==> config.mk <==
export PLATFORM = ihp-sg13g2
export DESIGN_NAME = univ_shift_reg_n
export DESIGN_NICKNAME = d
export VERILOG_FILES = /design/src/rtl/usr_pkg.sv /design/src/rtl/usr_burst_ctrl.sv /design/src/rtl/univ_shift_reg_n.sv
export SDC_FILE = /design/constraint.sdc
export NUM_CORES = 1
export LEC_CHECK = 0
export BUFFER_PORTS_ARGS = -buffer_cell sg13g2_buf_2
export CAP_MARGIN = 10
export CORE_MARGIN = 25
export CORE_UTILIZATION = 46
export DETAILED_ROUTE_END_ITERATION = 6
export GPL_ROUTABILITY_DRIVEN = 0
export GPL_TIMING_DRIVEN = 0
export PLACE_DENSITY = 0.67
export SYNTH_ARGS = -nofsm -noshare
export SYNTH_HDL_FRONTEND = slang
export SYNTH_HIERARCHICAL = 1
export SYNTH_SLANG_ARGS = --single-unit
export TNS_END_PERCENT = 1
==> constraint.sdc <==
create_clock -name clk -period 1.2 [get_ports clk]
set_input_delay 0 -clock clk [delete_from_list [all_inputs] [get_ports clk]]
set_output_delay 0 -clock clk [all_outputs]
set_load 0.01 [all_outputs]
==> src/rtl/usr_pkg.sv <==
// usr_pkg: shared constants and types for the universal shift register.
// Holds the mode opcodes and the burst FSM state type.
package usr_pkg;

  localparam logic [2:0] MODE_HOLD     = 3'b000;
  localparam logic [2:0] MODE_SHR      = 3'b001;
  localparam logic [2:0] MODE_SHL      = 3'b010;
  localparam logic [2:0] MODE_LOAD     = 3'b011;
  localparam logic [2:0] MODE_ROR      = 3'b100;
  localparam logic [2:0] MODE_ROL      = 3'b101;
  localparam logic [2:0] MODE_ASHR     = 3'b110;
  localparam logic [2:0] MODE_HOLD_ALT = 3'b111;

  typedef enum logic {
    ST_IDLE  = 1'b0,
    ST_BURST = 1'b1
  } state_t;

endpackage

==> src/rtl/usr_burst_ctrl.sv <==
// usr_burst_ctrl: burst sequencer for univ_shift_reg_n.
// Accepts a start request in IDLE, clamps the length to WIDTH, and then issues
// one shift per enabled clock until the count is exhausted, ending with a
// one-cycle done pulse.
// Ports:
//   clk, clr        clock, asynchronous active-high clear
//   en              clock enable (stalls the count when low)
//   start           burst request, only honoured in IDLE
//   burst_len       requested number of shifts
//   busy            high while in BURST (register decode)
//   done            one-cycle pulse after the last shift
//   shift_pulse     high when the datapath must shift on this edge
module usr_burst_ctrl
  import usr_pkg::*;
#(
  parameter int unsigned WIDTH = 8,
  parameter int unsigned CNT_W = $clog2(WIDTH + 1)
) (
  input  logic             clk,
  input  logic             clr,
  input  logic             en,
  input  logic             start,
  input  logic [CNT_W-1:0] burst_len,
  output logic             busy,
  output logic             done,
  output logic             shift_pulse
);

  state_t           state;
  logic [CNT_W-1:0] count;
  logic [CNT_W-1:0] len_clamped;

  assign len_clamped = (burst_len > CNT_W'(WIDTH)) ? CNT_W'(WIDTH) : burst_len;

  assign busy        = (state == ST_BURST);
  assign shift_pulse = busy & en;

  // done is a pulse: it is cleared on every edge unless set by that edge.
  always_ff @(posedge clk or posedge clr) begin
    if (clr) begin
      state <= ST_IDLE;
      count <= '0;
      done  <= 1'b0;
    end else begin
      done <= 1'b0;
      if (en) begin
        case (state)
          ST_IDLE: begin
            if (start) begin
              if (len_clamped == '0) begin
                done <= 1'b1;
              end else begin
                count <= len_clamped;
                state <= ST_BURST;
              end
            end
          end
          ST_BURST: begin
            count <= count - CNT_W'(1);
            if (count == CNT_W'(1)) begin
              state <= ST_IDLE;
              done  <= 1'b1;
            end
          end
          default: state <= ST_IDLE;
        endcase
      end
    end
  end

endmodule

==> src/rtl/univ_shift_reg_n.sv <==
// univ_shift_reg_n: WIDTH-bit universal shift register with a burst-shift engine.
// Modes: hold, shift right/left, parallel load, rotate right/left, arithmetic
// shift right. A start request runs an N-shift burst in a captured direction.
// Optional feature macro: USR_ROTATE_EN (rotate modes; otherwise they hold).
// Ports:
//   clk, clr                  clock, asynchronous active-high clear
//   en                        clock enable
//   mode                      operation select
//   serial_in_r, serial_in_l  fill bits for right / left shifts
//   parallel_in               load data
//   start, burst_dir, burst_len  burst request, direction (1=left), length
//   q                         register contents
//   serial_out_r, serial_out_l   q[0], q[WIDTH-1]
//   busy, done                burst in progress, burst completion pulse
module univ_shift_reg_n
  import usr_pkg::*;
#(
  parameter int unsigned WIDTH = 8,
  parameter int unsigned CNT_W = $clog2(WIDTH + 1)
) (
  input  logic             clk,
  input  logic             clr,
  input  logic             en,
  input  logic [2:0]       mode,
  input  logic             serial_in_r,
  input  logic             serial_in_l,
  input  logic [WIDTH-1:0] parallel_in,
  input  logic             start,
  input  logic             burst_dir,
  input  logic [CNT_W-1:0] burst_len,
  output logic [WIDTH-1:0] q,
  output logic             serial_out_r,
  output logic             serial_out_l,
  output logic             busy,
  output logic             done
);

  logic dir;
  logic shift_pulse;

  usr_burst_ctrl #(
    .WIDTH(WIDTH),
    .CNT_W(CNT_W)
  ) u_ctrl (
    .clk        (clk),
    .clr        (clr),
    .en         (en),
    .start      (start),
    .burst_len  (burst_len),
    .busy       (busy),
    .done       (done),
    .shift_pulse(shift_pulse)
  );

  assign serial_out_r = q[0];
  assign serial_out_l = q[WIDTH-1];

  // Datapath: active burst beats a start request, which beats the mode decode.
  always_ff @(posedge clk or posedge clr) begin
    if (clr) begin
      q   <= '0;
      dir <= 1'b0;
    end else if (en) begin
      if (shift_pulse) begin
        if (dir) q <= {q[WIDTH-2:0], serial_in_l};
        else     q <= {serial_in_r, q[WIDTH-1:1]};
      end else if (start) begin
        // q holds on the start edge; only the direction is captured.
        dir <= burst_dir;
      end else begin
        case (mode)
          MODE_SHR:  q <= {serial_in_r, q[WIDTH-1:1]};
          MODE_SHL:  q <= {q[WIDTH-2:0], serial_in_l};
          MODE_LOAD: q <= parallel_in;
`ifdef USR_ROTATE_EN
          MODE_ROR:  q <= {q[0], q[WIDTH-1:1]};
          MODE_ROL:  q <= {q[WIDTH-2:0], q[WIDTH-1]};
`endif
          MODE_ASHR: q <= {q[WIDTH-1], q[WIDTH-1:1]};
          default:   q <= q;
        endcase
      end
    end
  end

endmodule

# Word-level counts from Yosys, hierarchy flattened
# Cells that the tools add are included.
# Widths: inputs -> output; s select.
# totals
regBits,15
input_bits,22
out_inout_bits,12
elab_cells,44
# op_classes
add_sub_neg,1
magnitude_cmp,1
n_eq_ne,9
mux,17
bitwise_logic,3
reduce_logical,7
# ops
operator,n
$pmux 8 s4,1
$mux 8,3
$mux 4,3
$reduce_and 3->1,3
$pmux 4 s2,1
$mux 1,7
$eq 3x2->1 const B,2
$ne 2x2->1 const B,3
$reduce_bool 5->1,1
$eq 4x1->1 const B,1
$gt 4x4->1 const B,1
$logic_not 4->1,1
$pmux 1 s2,2
$reduce_and 4->1,1
$reduce_bool 4->1,1
$sub 4x1->4 const B,1
$eq 3x1->1 const B,1
$eq 3x3->1 const B,1
$ne 2x1->1 const B,1
$not 1->1,2
$and 1x1->1,1

# Logic depth before layout (Yosys ltp)
# Gate-level depths: netlist of the first run.
# depth
ltp_word,7
ltp_mapped,6

# Hierarchy
# The synthesis of the first run kept the hierarchy.
# modules_own_cells
module,instances,cells_each,area_each_um2,seq_area_each_um2
univ_shift_reg_n,1,89,1378.9,440.9
usr_burst_ctrl,1,44,651.3,293.9

# Least setup slack after synthesis of the first run
# OpenSTA, ideal clock, no wires.
# synth_timing
kind,flip-flop to flip-flop
start,"register u_ctrl.state, in the netlist u_ctrl/busy"
end,register q[7]
setup_time_ps,119
arrival_time_ps,906
setup_slack_ps,176
path_stages_with_launch,7
synth_period_minus_slack_ps,1024
cell_sequence,dfrbpq_1 -> buf_1 -> and2_1 -> buf_1 -> a221oi_1 -> a22oi_1 -> mux2_1
# synth_between
elab_chain_cells,3
word_cells_on_any_way,6
cone_classes,eq/ne (2); mux (1); bitwise (1); reduce/logical (2)
# synth_rtl
item,line,text
"start, declared",usr_burst_ctrl.sv:29,state_t state;
"start signal, assigned",usr_burst_ctrl.sv:41,state <= ST_IDLE;
"start signal, assigned",usr_burst_ctrl.sv:54,state <= ST_BURST;
"start signal, assigned",usr_burst_ctrl.sv:61,state <= ST_IDLE;
$and 1x1->1 (*),usr_burst_ctrl.sv:36,assign shift_pulse = busy & en;
via shift_pulse,univ_shift_reg_n.sv:39,logic shift_pulse;
$reduce_bool 4->1 (no line) (tied with other cells),--,
$reduce_and 4->1 (no line),--,
"end signal, assigned",univ_shift_reg_n.sv:65,"if (dir) q <= {q[WIDTH-2:0], serial_in_l};"
"end signal, assigned",univ_shift_reg_n.sv:66,"else q <= {serial_in_r, q[WIDTH-1:1]};"
"end signal, assigned",univ_shift_reg_n.sv:72,"MODE_SHR: q <= {serial_in_r, q[WIDTH-1:1]};"
"end, declared",univ_shift_reg_n.sv:31,"output logic [WIDTH-1:0] q,"
# Mark *: on every way through the listed nets, which the timed path passes. The rest lies on a longest branch.
# A chain may end at the register's enable or synchronous reset.

# Final worst setup path of the first run
# Ends and elaborated chain as after synthesis.

==> run_results.csv, run 1 <==
group,metric,value,unit
worst_setup_path,path_delay_family,"buffers and inverters",
die,core-area,4226,um2
synthesis,ys_ff_latch,15,
worst_setup_path,cp.required,1280,ps
pwr,p_leak,124.6,nW
cells_and_area,diodes,0,
placement,portBuffers,33,
drt,wl_metal4,88,um
global_route,grt_pass1_wl,7.322,mm
synthesis,synth.net_count,155,
worst_setup_path,r2r_cells,7,
synthesis,yosysSeqAreaShare,36.19,%
sta,period_needed,1114,ps
drt,first_pass_iters,4,
global_route,metal2_usage,12.37,%
synthesis,ys.flop_type,"dfrbpq_1",
sta,maxSlewViolCount,0,
drt,wl_per_cell,25.79,um
global_route,use_metal3,7.540,%
min_path,hold_path.class,"input port to flip-flop",
global_route,grt_overflow,0,
clocking,cts_tree,"built",
clocking,cts_max_level,2,
die,start_util,48.05,%
drt,routed_wirelength,4.591,mm
clocking,numCtsBuffers,5,
sta,holdWs,43.92,ps
cells_and_area,area_delta_synth_final,20.82,%
worst_setup_path,critical_path_class,"flip-flop to flip-flop",
cells_and_area,regArea,736.6,um2
clocking,clk_path_buf_depth,2,
sta,final-hold-violation-count,0,
global_route,grt_max_degree,9,
synthesis,synthCells,133,
cells_and_area,fill_cells,240,
clocking,cts_root_buf,"buf_2",
sta,fmaxAchievable,897.4,MHz
sta,relSlewSlack,90.25,%
sta,setup_viol,0,
sta,fin_crit_sh,92.86,%
synthesis,syn_area,2030,um2
synthesis,ys_warn_count,4,
worst_setup_path,crit_path_max_incr_delay,210,ps
global_route,grtUsageTotal,4.841,%
worst_setup_path,cp_max_fo,8,
die,taps,0,
worst_setup_path,endpoint,"q[7]$_DFFE_PP0P_",
sta,skew,8.396,ps
min_path,worstHoldPathCells,3,
die,die_x,116.4,um
drt,drc,0,
status,status,"finished, final reports clean",
worst_setup_path,worst_r2r_endpoint,"q[7]$_DFFE_PP0P_",
cells_and_area,layout.nets,201,
worst_setup_path,end_kind,"flip-flop",
worst_setup_path,worst-path-buf-inv,4,
drt,ant_nets,0,
global_route,use_metal4,0,%
die,die_area,13560,um2
pwr,ir_worst_vdd,5.048,mV
worst_setup_path,critPathSlowestCell,"dfrbpq_2",
drt,viasPerCell,5.972,
worst_setup_path,cp_data_arrival_time,1190,ps
cells_and_area,fin_util,58.05,%
worst_setup_path,rrSetupSlack,90,ps
worst_setup_path,r2r-start,"u_ctrl/busy$_DFFE_PP0P_",
global_route,antenna_found_initial,0,
placement,dp_cells,171,
global_route,grt_pass1_vias,1138,
sta,fanout_violations,0,
cells_and_area,multi_input_area,1156,um2
worst_setup_path,startpoint,"u_ctrl/busy$_DFFE_PP0P_",
flow_run,maxCapViolCount,0,
drt,via_count,1063,
cells_and_area,final_cells,178,
sta,worst_pin_slew,244.4,ps
worst_setup_path,cp.depth,7,
synthesis,ys_types,25,
placement,post-dp-hpwl,3.632,mm
clocking,cts_sinks,15,
clocking,clkLatencyLatePin,190,ps
die,die_h,116.4,um
drt,wl_metal2,2.582,mm
pwr,p_per_area,847.8,nW/um2
worst_setup_path,crit_path_start_kind,"flip-flop",
die,fp-row-count,17,
clocking,path_clk_slew,60,ps
cells_and_area,drive_above_1_share,28.09,%
worst_setup_path,crit_chain,"buf_1, buf_4, and2_2, buf_2, buf_4, o21ai_1, mux2_1",
drt,wl_metal3,1.907,mm
drt,drtIter0Drc,122,
sta,rsz0062_at_grt,"false",
clocking,postCtsSetupRepairBufs,0,
die,pin_count,34,
synthesis,syn_area_per_cell,15.27,um2
global_route,gr-max-usage-layer,"Metal2",
worst_setup_path,crit_path_frequent_cell,"buf_4",
==> metal layers <==
metal | vias up | part of all wire, %
Metal5 | - | 0.28
Metal4 | 2 | 1.9
Metal3 | 24 | 42
Metal2 | 473 | 56
Metal1 | 564 | -
==> state kept, by name, indices dropped and copies added, names as in the netlist <==
register      cells
dir               1
q                 8
u_ctrl/busy       1
u_ctrl/count      4
u_ctrl/done       1
==> tightest hold or removal path: cells and delay by family <==
kind                   cells  cell delay [ps]
buffers and inverters      2              160
AOI/OAI and AO/OA          1               40
==> where the power goes <==
part	internal [W]	switching, W
clock	0.0000848	0.000114
sequential	0.000954	0.000163
combinational	0.000444	0.000321
total	0.00148	0.000597
==> worst min-delay path by stage <==
stage	start	to	slack (ps)
after global routing	clr	q[4]$_DFFE_PP0P_	20
final	en	u_ctrl/done$_DFF_PP0_	40
after detailed placement	burst_dir	dir$_DFFE_PP0P_	200
after CTS	burst_dir	dir$_DFFE_PP0P_	2
after global placement	burst_dir	dir$_DFFE_PP0P_	200
after floorplan	en	u_ctrl/done$_DFF_PP0_	90
==> stage by stage <==
stage	area [um2]	setup slack (ps)	power [W]	TNS (ps)
2_1_floorplan	2030	175.7	0.001597	0
3_3_place_gp	2330	40.89	0.001846	0
3_5_place_dp	2366	-110.8	0.001882	-487.6
4_1_cts	2426	8.726	0.002088	0
5_1_grt	2453	5.992	0.002219	0
6_report	2453	85.72	0.002080	0
==> logic make-up after synthesis <==
logic type             after synthesis  share of synthesized area (%)
AND/OR/NAND/NOR                     42                          17.78
AO/OA/AOI/OAI                       34                          17.60
multiplexers                        24                          21.45
buffers and inverters               18                          6.971
flip-flops                          15                          36.19
==> cells in the final DEF (no fill, tap or decap), types with 2 or more instances in the layout <==
master | Yosys | routed
a21o_1 | 5 | 5
a21oi_1 | 2 | 2
a221oi_1 | 3 | 3
a22oi_1 | 2 | 2
and2_1 | 3 | 2
buf_1 | 4 | 6
buf_2 | 0 | 39
buf_4 | 2 | 4
dfrbpq_1 | 15 | 14
inv_1 | 11 | 12
mux2_1 | 24 | 24
nand2_1 | 8 | 8
nand2b_1 | 3 | 3
nand3_1 | 2 | 2
nor2_1 | 12 | 12
nor2b_1 | 4 | 4
nor3_1 | 5 | 5
o21ai_1 | 20 | 20
==> timing repair <==
action                                  4_1_cts  5_1_grt
gates resized for setup                       3        4
hold buffers                                  0        1
gates cloned                                  0        0
hold endpoints to repair                      0        1
endpoints found under the setup margin        6        6
==> cells in the mapped netlist (2+ instances only) <==
library cell | number | area, um2
nor2b_1 | 4 | 36.29
buf_4 | 2 | 29.03
dfrbpq_1 | 15 | 734.8
nor3_1 | 5 | 45.36
and2_1 | 3 | 27.22
buf_1 | 4 | 29.03
mux2_1 | 24 | 435.5
nor2_1 | 12 | 87.09
inv_1 | 11 | 59.88
a22oi_1 | 2 | 21.70
a221oi_1 | 3 | 43.55
o21ai_1 | 20 | 181.4
nand2b_1 | 3 | 27.22
nand3_1 | 2 | 18.14
a21oi_1 | 2 | 18.14
nand2_1 | 8 | 58.06
a21o_1 | 5 | 63.50
==> cell type report <==
cell class	count	share of cell area (%)
Inverter	11	2.441
Timing Repair Buffer	39	14.94
Clock inverter	1	0.2219
Buffer	7	3.402
Clock buffer	5	1.849
Sequential cell	15	30.03
Multi-Input combinational cell	100	47.12
Note: power is estimated with default switching activity, not from simulation.
==> run 2: changes to the inputs <==
Settings changed: CELL_PAD_IN_SITES_DETAIL_PLACEMENT set to 0, CELL_PAD_IN_SITES_GLOBAL_PLACEMENT set to 2, CORE_UTILIZATION 46 to 33, PLACE_DENSITY 0.67 to 0.76.
==> run 2 against run 1 <==
Register-to-register slack improved by 50 ps. Non-clock buffer count is 2 lower. Worst hold slack got worse by 33 ps. Critical path depth is the same. Final cell count fell by 1.1%. Power increased by 3.7%. Fmax up 4.3%. Wire length rose by 4.8%. Cell area hardly changed. Critical endpoint unchanged. Largest power group unchanged. Highest routed layer is now Metal4.
==> run_results.csv, run 2 (synthesized netlist as in run 1, its figures left out) <==
group,metric,value,unit
pwr,p_total,0.002157,W
worst_setup_path,end_kind,"flip-flop",
pwr,p_comb_share,34.7,%
sta,maxSlewViolCount,0,
drt,first_pass_iters,4,
worst_setup_path,startpoint,"u_ctrl/busy$_DFFE_PP0P_",
die,fp-row-count,20,
placement,post-dp-hpwl,3.783,mm
cells_and_area,largest_reg_flops,8,
worst_setup_path,cp.required,1270,ps
global_route,grt_pass1_vias,1115,
global_route,grt_max_degree,9,
cells_and_area,diodes,0,
drt,drtIter0Drc,78,
worst_setup_path,r2r-start,"u_ctrl/busy$_DFFE_PP0P_",
drt,wl_metal4,27,um
die,die_x,128.4,um
die,start_util,34.54,%
cells_and_area,area_delta_synth_final,20.91,%
pwr,p_per_area,878.5,nW/um2
worst_setup_path,critical_path_class,"flip-flop to flip-flop",
die,die_area,16500,um2
clocking,cts_sinks,15,
clocking,cts_hold_buf,0,
flow_run,maxCapViolCount,0,
drt,wl_metal3,2.087,mm
status,status,"finished, final reports clean",
clocking,cts_max_level,2,
die,core-area,5879,um2
clocking,numCtsBuffers,5,
global_route,grt_pass1_wl,7.416,mm
drt,wl_metal2,2.695,mm
cells_and_area,top_register,"q",
clocking,cts_tree,"built",
drt,wl_per_cell,27.33,um
die,pin_count,34,
clocking,cts_root_buf,"buf_4",
worst_setup_path,crit_path_start_kind,"flip-flop",
sta,finalSetupTns,0,ps
worst_setup_path,cp_data_arrival_time,1140,ps
sta,period_needed,1068,ps
die,die_h,128.4,um
placement,portBuffers,33,
pwr,swShare,28.09,%
drt,ant_nets,0,
pwr,clkPwrFrac,13.2,%
sta,relSlewSlack,90.11,%
drt,routed_wirelength,4.810,mm
clocking,clkLatencyLatePin,190,ps
pwr,internal-power,0.001550,W
sta,fmaxAchievable,936.2,MHz
global_route,grt_overflow,0,
sta,fin_crit_sh,89.01,%
cells_and_area,layout_common_cells,"buf_2 (34), mux2_1 (24), o21ai_1 (20)",
pwr,power.switching,0.0006059,W
sta,fanout_violations,0,
cells_and_area,layout.nets,199,
cells_and_area,final_common_cell,"buf_2",
pwr,p_leak,224.1,nW
sta,rsz0062_at_grt,"false",
sta,worst_pin_slew,248.1,ps
min_path,hold_path.class,"input port to flip-flop",
sta,setup_viol,0,
die,taps,0,
cells_and_area,largestRegisters,"q: 8 flops, u_ctrl/count: 4 flops",
global_route,grtUsageTotal,4.260,%
global_route,antenna_found_initial,0,
cells_and_area,fill_cells,385,
drt,viasPerCell,5.761,
worst_setup_path,cp_max_fo,8,
clocking,path_clk_slew,40,ps
min_path,min_from,"burst_dir",
clocking,clk_path_buf_depth,2,
pwr,pwr-share-seq,52.1,%
drt,drc,0,
cells_and_area,final_cells,176,
drt,via_count,1014,
cells_and_area,drive_above_1_share,27.84,%
sta,skew,4.920,ps
pwr,ir_worst_vdd,3.317,mV
placement,dp_cells,171,
sta,final-hold-violation-count,0,
## run 2: cell count changes in the layout (fill, tap and decap cells not counted)
cell | previous run | this run
dlygate4sd3_1 | 1 | 0
buf_1 | 6 | 5
and2_1 | 2 | 3
and2_2 | 1 | 0
buf_4 | 4 | 9
buf_2 | 39 | 34
## run 2: final timing paths
path | endpoint | slack, ps | cells after the start
worst min register to register | u_ctrl/count[2]$_DFFE_PP0P_ | 320 | 2
worst min-delay path | dir$_DFFE_PP0P_ | 10 | 2
worst max-delay path | q[7]$_DFFE_PP0P_ | 130 | 7
max in group asynchronous | q[0]$_DFFE_PP0P_ | 830 | 3
worst max register to register | q[7]$_DFFE_PP0P_ | 130 | 7
min in group asynchronous | q[3]$_DFFE_PP0P_ | 50 | 2
## run 2: area by class of cell
class | count | area, um2 | area share (%)
inverter | 11 | 59.88 | 2.439
multi-input combinational | 100 | 1154 | 47.01
timing repair buffer | 38 | 350.2 | 14.26
sequential | 15 | 736.6 | 30.01
buffer | 6 | 76.20 | 3.104
clock buffer | 5 | 72.58 | 2.956
clock inverter | 1 | 5.443 | 0.2217
## run 2: power by group through the flow
| stage | clock network [W] | registers (W) | logic (W) |
|---|---|---|---|
| final | 0.000284 | 0.00112 | 0.000749 |
| after CTS | 0.000291 | 0.00113 | 0.000760 |
| after floorplan | 0 | 0.00111 | 0.000492 |
| after global placement | 0 | 0.00112 | 0.000739 |
| after global routing | 0.000318 | 0.00116 | 0.000836 |
| after detailed placement | 0 | 0.00113 | 0.000755 |
## run 2: critical path, cell delays in order, from the launching register on
cell      delay (ps)
dfrbpq_2         230
buf_4            130
and2_1           110
buf_2            100
buf_4            120
a221oi_1          50
a22oi_1          100
mux2_1           110
## run 2: metrics by stage
step	util, %	setup slack (ps)	hold slack, ps	instance area (um2)
after floorplan	-	175.7	90.78	2030
after global placement	39.63	-2.755	203.3	2330
after detailed placement	40.25	-149.6	200.6	2366
after CTS	41.76	4.501	4.880	2455
after global routing	41.76	66.28	0.4674	2455
final	41.76	131.8	10.76	2455
## run 2: repair_timing
action,CTS,global route
setup buffers,0,0
endpoints found under the setup margin,6,7
gates resized for setup,4,2
## run 2: metal layers
layer | part of all wire, % | GRT usage [%] | vias to the layer above
Metal1 | - | - | 564
Metal2 | 56 | 10.78 | 438
Metal3 | 43 | 6.712 | 12
Metal4 | 0.56 | 0 | 0
Metal5 | 0 | 0 | -
==> run 3: changes to the inputs <==
Clock period 1.2 ns to 1.14 ns, I/O delays scaled along.
==> run 3 against run 2 <==
Sequential power is 5% higher. Register-to-register slack got worse by 30 ps. Sequential share of layout area shrank 0.11 points. Sequential cell count unchanged. Critical path depth unchanged. Critical path type unchanged. Critical endpoint unchanged. Highest routed layer unchanged.
==> run_results.csv, run 3 (synthesized netlist as in run 1, its figures left out) <==
group,metric,value,unit
status,status,"finished, final reports clean",
clocking,cts_hold_buf,0,
drt,via_count,1024,
die,die_h,128.4,um
clocking,cts_tree,"built",
placement,post-dp-hpwl,3.783,mm
worst_setup_path,critical_path_class,"flip-flop to flip-flop",
die,taps,0,
die,die_area,16500,um2
cells_and_area,largestRegisters,"q: 8 flops, u_ctrl/count: 4 flops",
worst_setup_path,crit_path_max_incr_delay,230,ps
cells_and_area,layout_common_cells,"buf_2 (34), mux2_1 (24), o21ai_1 (20)",
drt,ant_nets,0,
placement,portBuffers,33,
worst_setup_path,crit_chain,"buf_4, and2_1, buf_2, buf_8, a221oi_1, a22oi_1, mux2_1",
clocking,numCtsBuffers,5,
cells_and_area,final_common_cell,"buf_2",
global_route,grt_pass1_vias,1117,
die,start_util,34.54,%
sta,maxSlewViolCount,0,
worst_setup_path,crit_path_start_kind,"flip-flop",
global_route,grt_overflow,0,
worst_setup_path,end_kind,"flip-flop",
global_route,grt_pass1_wl,7.473,mm
worst_setup_path,cp_data_arrival_time,1110,ps
pwr,internal-power,0.001636,W
sta,worst_pin_slew,244.7,ps
worst_setup_path,cp_max_fo,8,
sta,fin_crit_sh,90.92,%
pwr,p_leak,223.7,nW
cells_and_area,drive_above_1_share,27.84,%
die,pin_count,34,
drt,wl_per_cell,27.36,um
drt,routed_wirelength,4.816,mm
pwr,ir_worst_vdd,3.497,mV
clocking,clk_path_buf_depth,2,
pwr,clkPwrFrac,13.2,%
drt,viasPerCell,5.818,
drt,drtIter0Drc,78,
drt,drc,0,
sta,final-hold-violation-count,0,
min_path,hold_path.class,"input port to flip-flop",
global_route,grtUsageTotal,4.285,%
clocking,cts_sinks,15,
worst_setup_path,worst-path-buf-inv,3,
pwr,pwr-share-seq,52.0,%
sta,period_needed,1036,ps
global_route,grt_max_degree,9,
cells_and_area,diodes,0,
clocking,clkLatencyLatePin,190,ps
die,core-area,5879,um2
sta,fanout_violations,0,
cells_and_area,largest_reg_flops,8,
global_route,antenna_found_initial,0,
placement,dp_cells,171,
pwr,p_comb_share,34.8,%
sta,fmaxAchievable,964.8,MHz
cells_and_area,final_cells,176,
sta,setup_viol,0,
pwr,p_per_area,924.7,nW/um2
pwr,power.switching,0.0006422,W
pwr,swShare,28.19,%
cells_and_area,area_delta_synth_final,21.36,%
cells_and_area,layout.nets,199,
die,die_x,128.4,um
worst_setup_path,path_delay_family,"buffers and inverters",
pwr,p_total,0.002278,W
drt,first_pass_iters,4,
clocking,cts_max_level,2,
cells_and_area,top_register,"q",
sta,rsz0062_at_grt,"false",
sta,relSlewSlack,90.24,%
flow_run,maxCapViolCount,0,
clocking,cts_root_buf,"buf_4",
die,fp-row-count,20,
clocking,path_clk_slew,40,ps
sta,skew,5.139,ps
worst_setup_path,critPathSlowestCell,"dfrbpq_2",
worst_setup_path,cp.required,1210,ps
-- run 3: per-layer routing --
| layer | routed length, um | GRT usage, % |
|---|---|---|
| Metal2 | 2699 | 10.87 |
| Metal3 | 2068 | 6.712 |
| Metal4 | 47 | 0.02883 |
| Metal5 | 0 | 0 |
-- run 3: repair_timing --
action                                  4_1_cts  5_1_grt
endpoints found under the setup margin        9        8
gates resized for setup                       7        0
cloned                                        0        0
setup buffers                                 0        0
-- run 3: worst paths after layout --
path	cells past startpoint	start	slack (ps)	end
max in group asynchronous	3	clr	780	q[0]$_DFFE_PP0P_
hold / removal	2	burst_dir	10	dir$_DFFE_PP0P_
setup reg to reg	7	u_ctrl/busy$_DFFE_PP0P_	100	q[7]$_DFFE_PP0P_
min in group asynchronous	2	clr	50	q[3]$_DFFE_PP0P_
hold reg to reg	2	u_ctrl/count[2]$_DFFE_PP0P_	320	u_ctrl/count[2]$_DFFE_PP0P_
setup / recovery	7	u_ctrl/busy$_DFFE_PP0P_	100	q[7]$_DFFE_PP0P_
-- run 3: power groups by stage --
stage	Sequential (W)	Combinational, W	Clock, W
2_1_floorplan	0.00116	0.000518	0
3_3_place_gp	0.00118	0.000778	0
3_5_place_dp	0.00119	0.000794	0
4_1_cts	0.00119	0.000809	0.000307
5_1_grt	0.00123	0.000884	0.000335
6_report	0.00118	0.000794	0.000300
-- run 3: cell type report --
class / count / area [um2]
Buffer: 6 / 76.20
Clock buffer: 5 / 72.58
Clock inverter: 1 / 5.443
Fill cell: 385 / 3415
Inverter: 11 / 59.88
Multi-Input combinational cell: 100 / 1154
Sequential cell: 15 / 736.6
Timing Repair Buffer: 38 / 359.3
-- run 3: stage by stage --
| step | setup slack (ps) | area, um2 | TNS (ps) | hold WS [ps] | util (%) |
|---|---|---|---|---|---|
| 2_1_floorplan | 115.7 | 2030 | 0 | 90.78 | - |
| 3_3_place_gp | -62.75 | 2330 | -122.0 | 203.3 | 39.63 |
| 3_5_place_dp | -209.6 | 2366 | -1093 | 200.6 | 40.25 |
| 4_1_cts | 22.63 | 2471 | 0 | 4.880 | 42.04 |
| 5_1_grt | 33.78 | 2464 | 0 | 0.4696 | 41.91 |
| 6_report | 103.5 | 2464 | 0 | 10.97 | 41.91 |
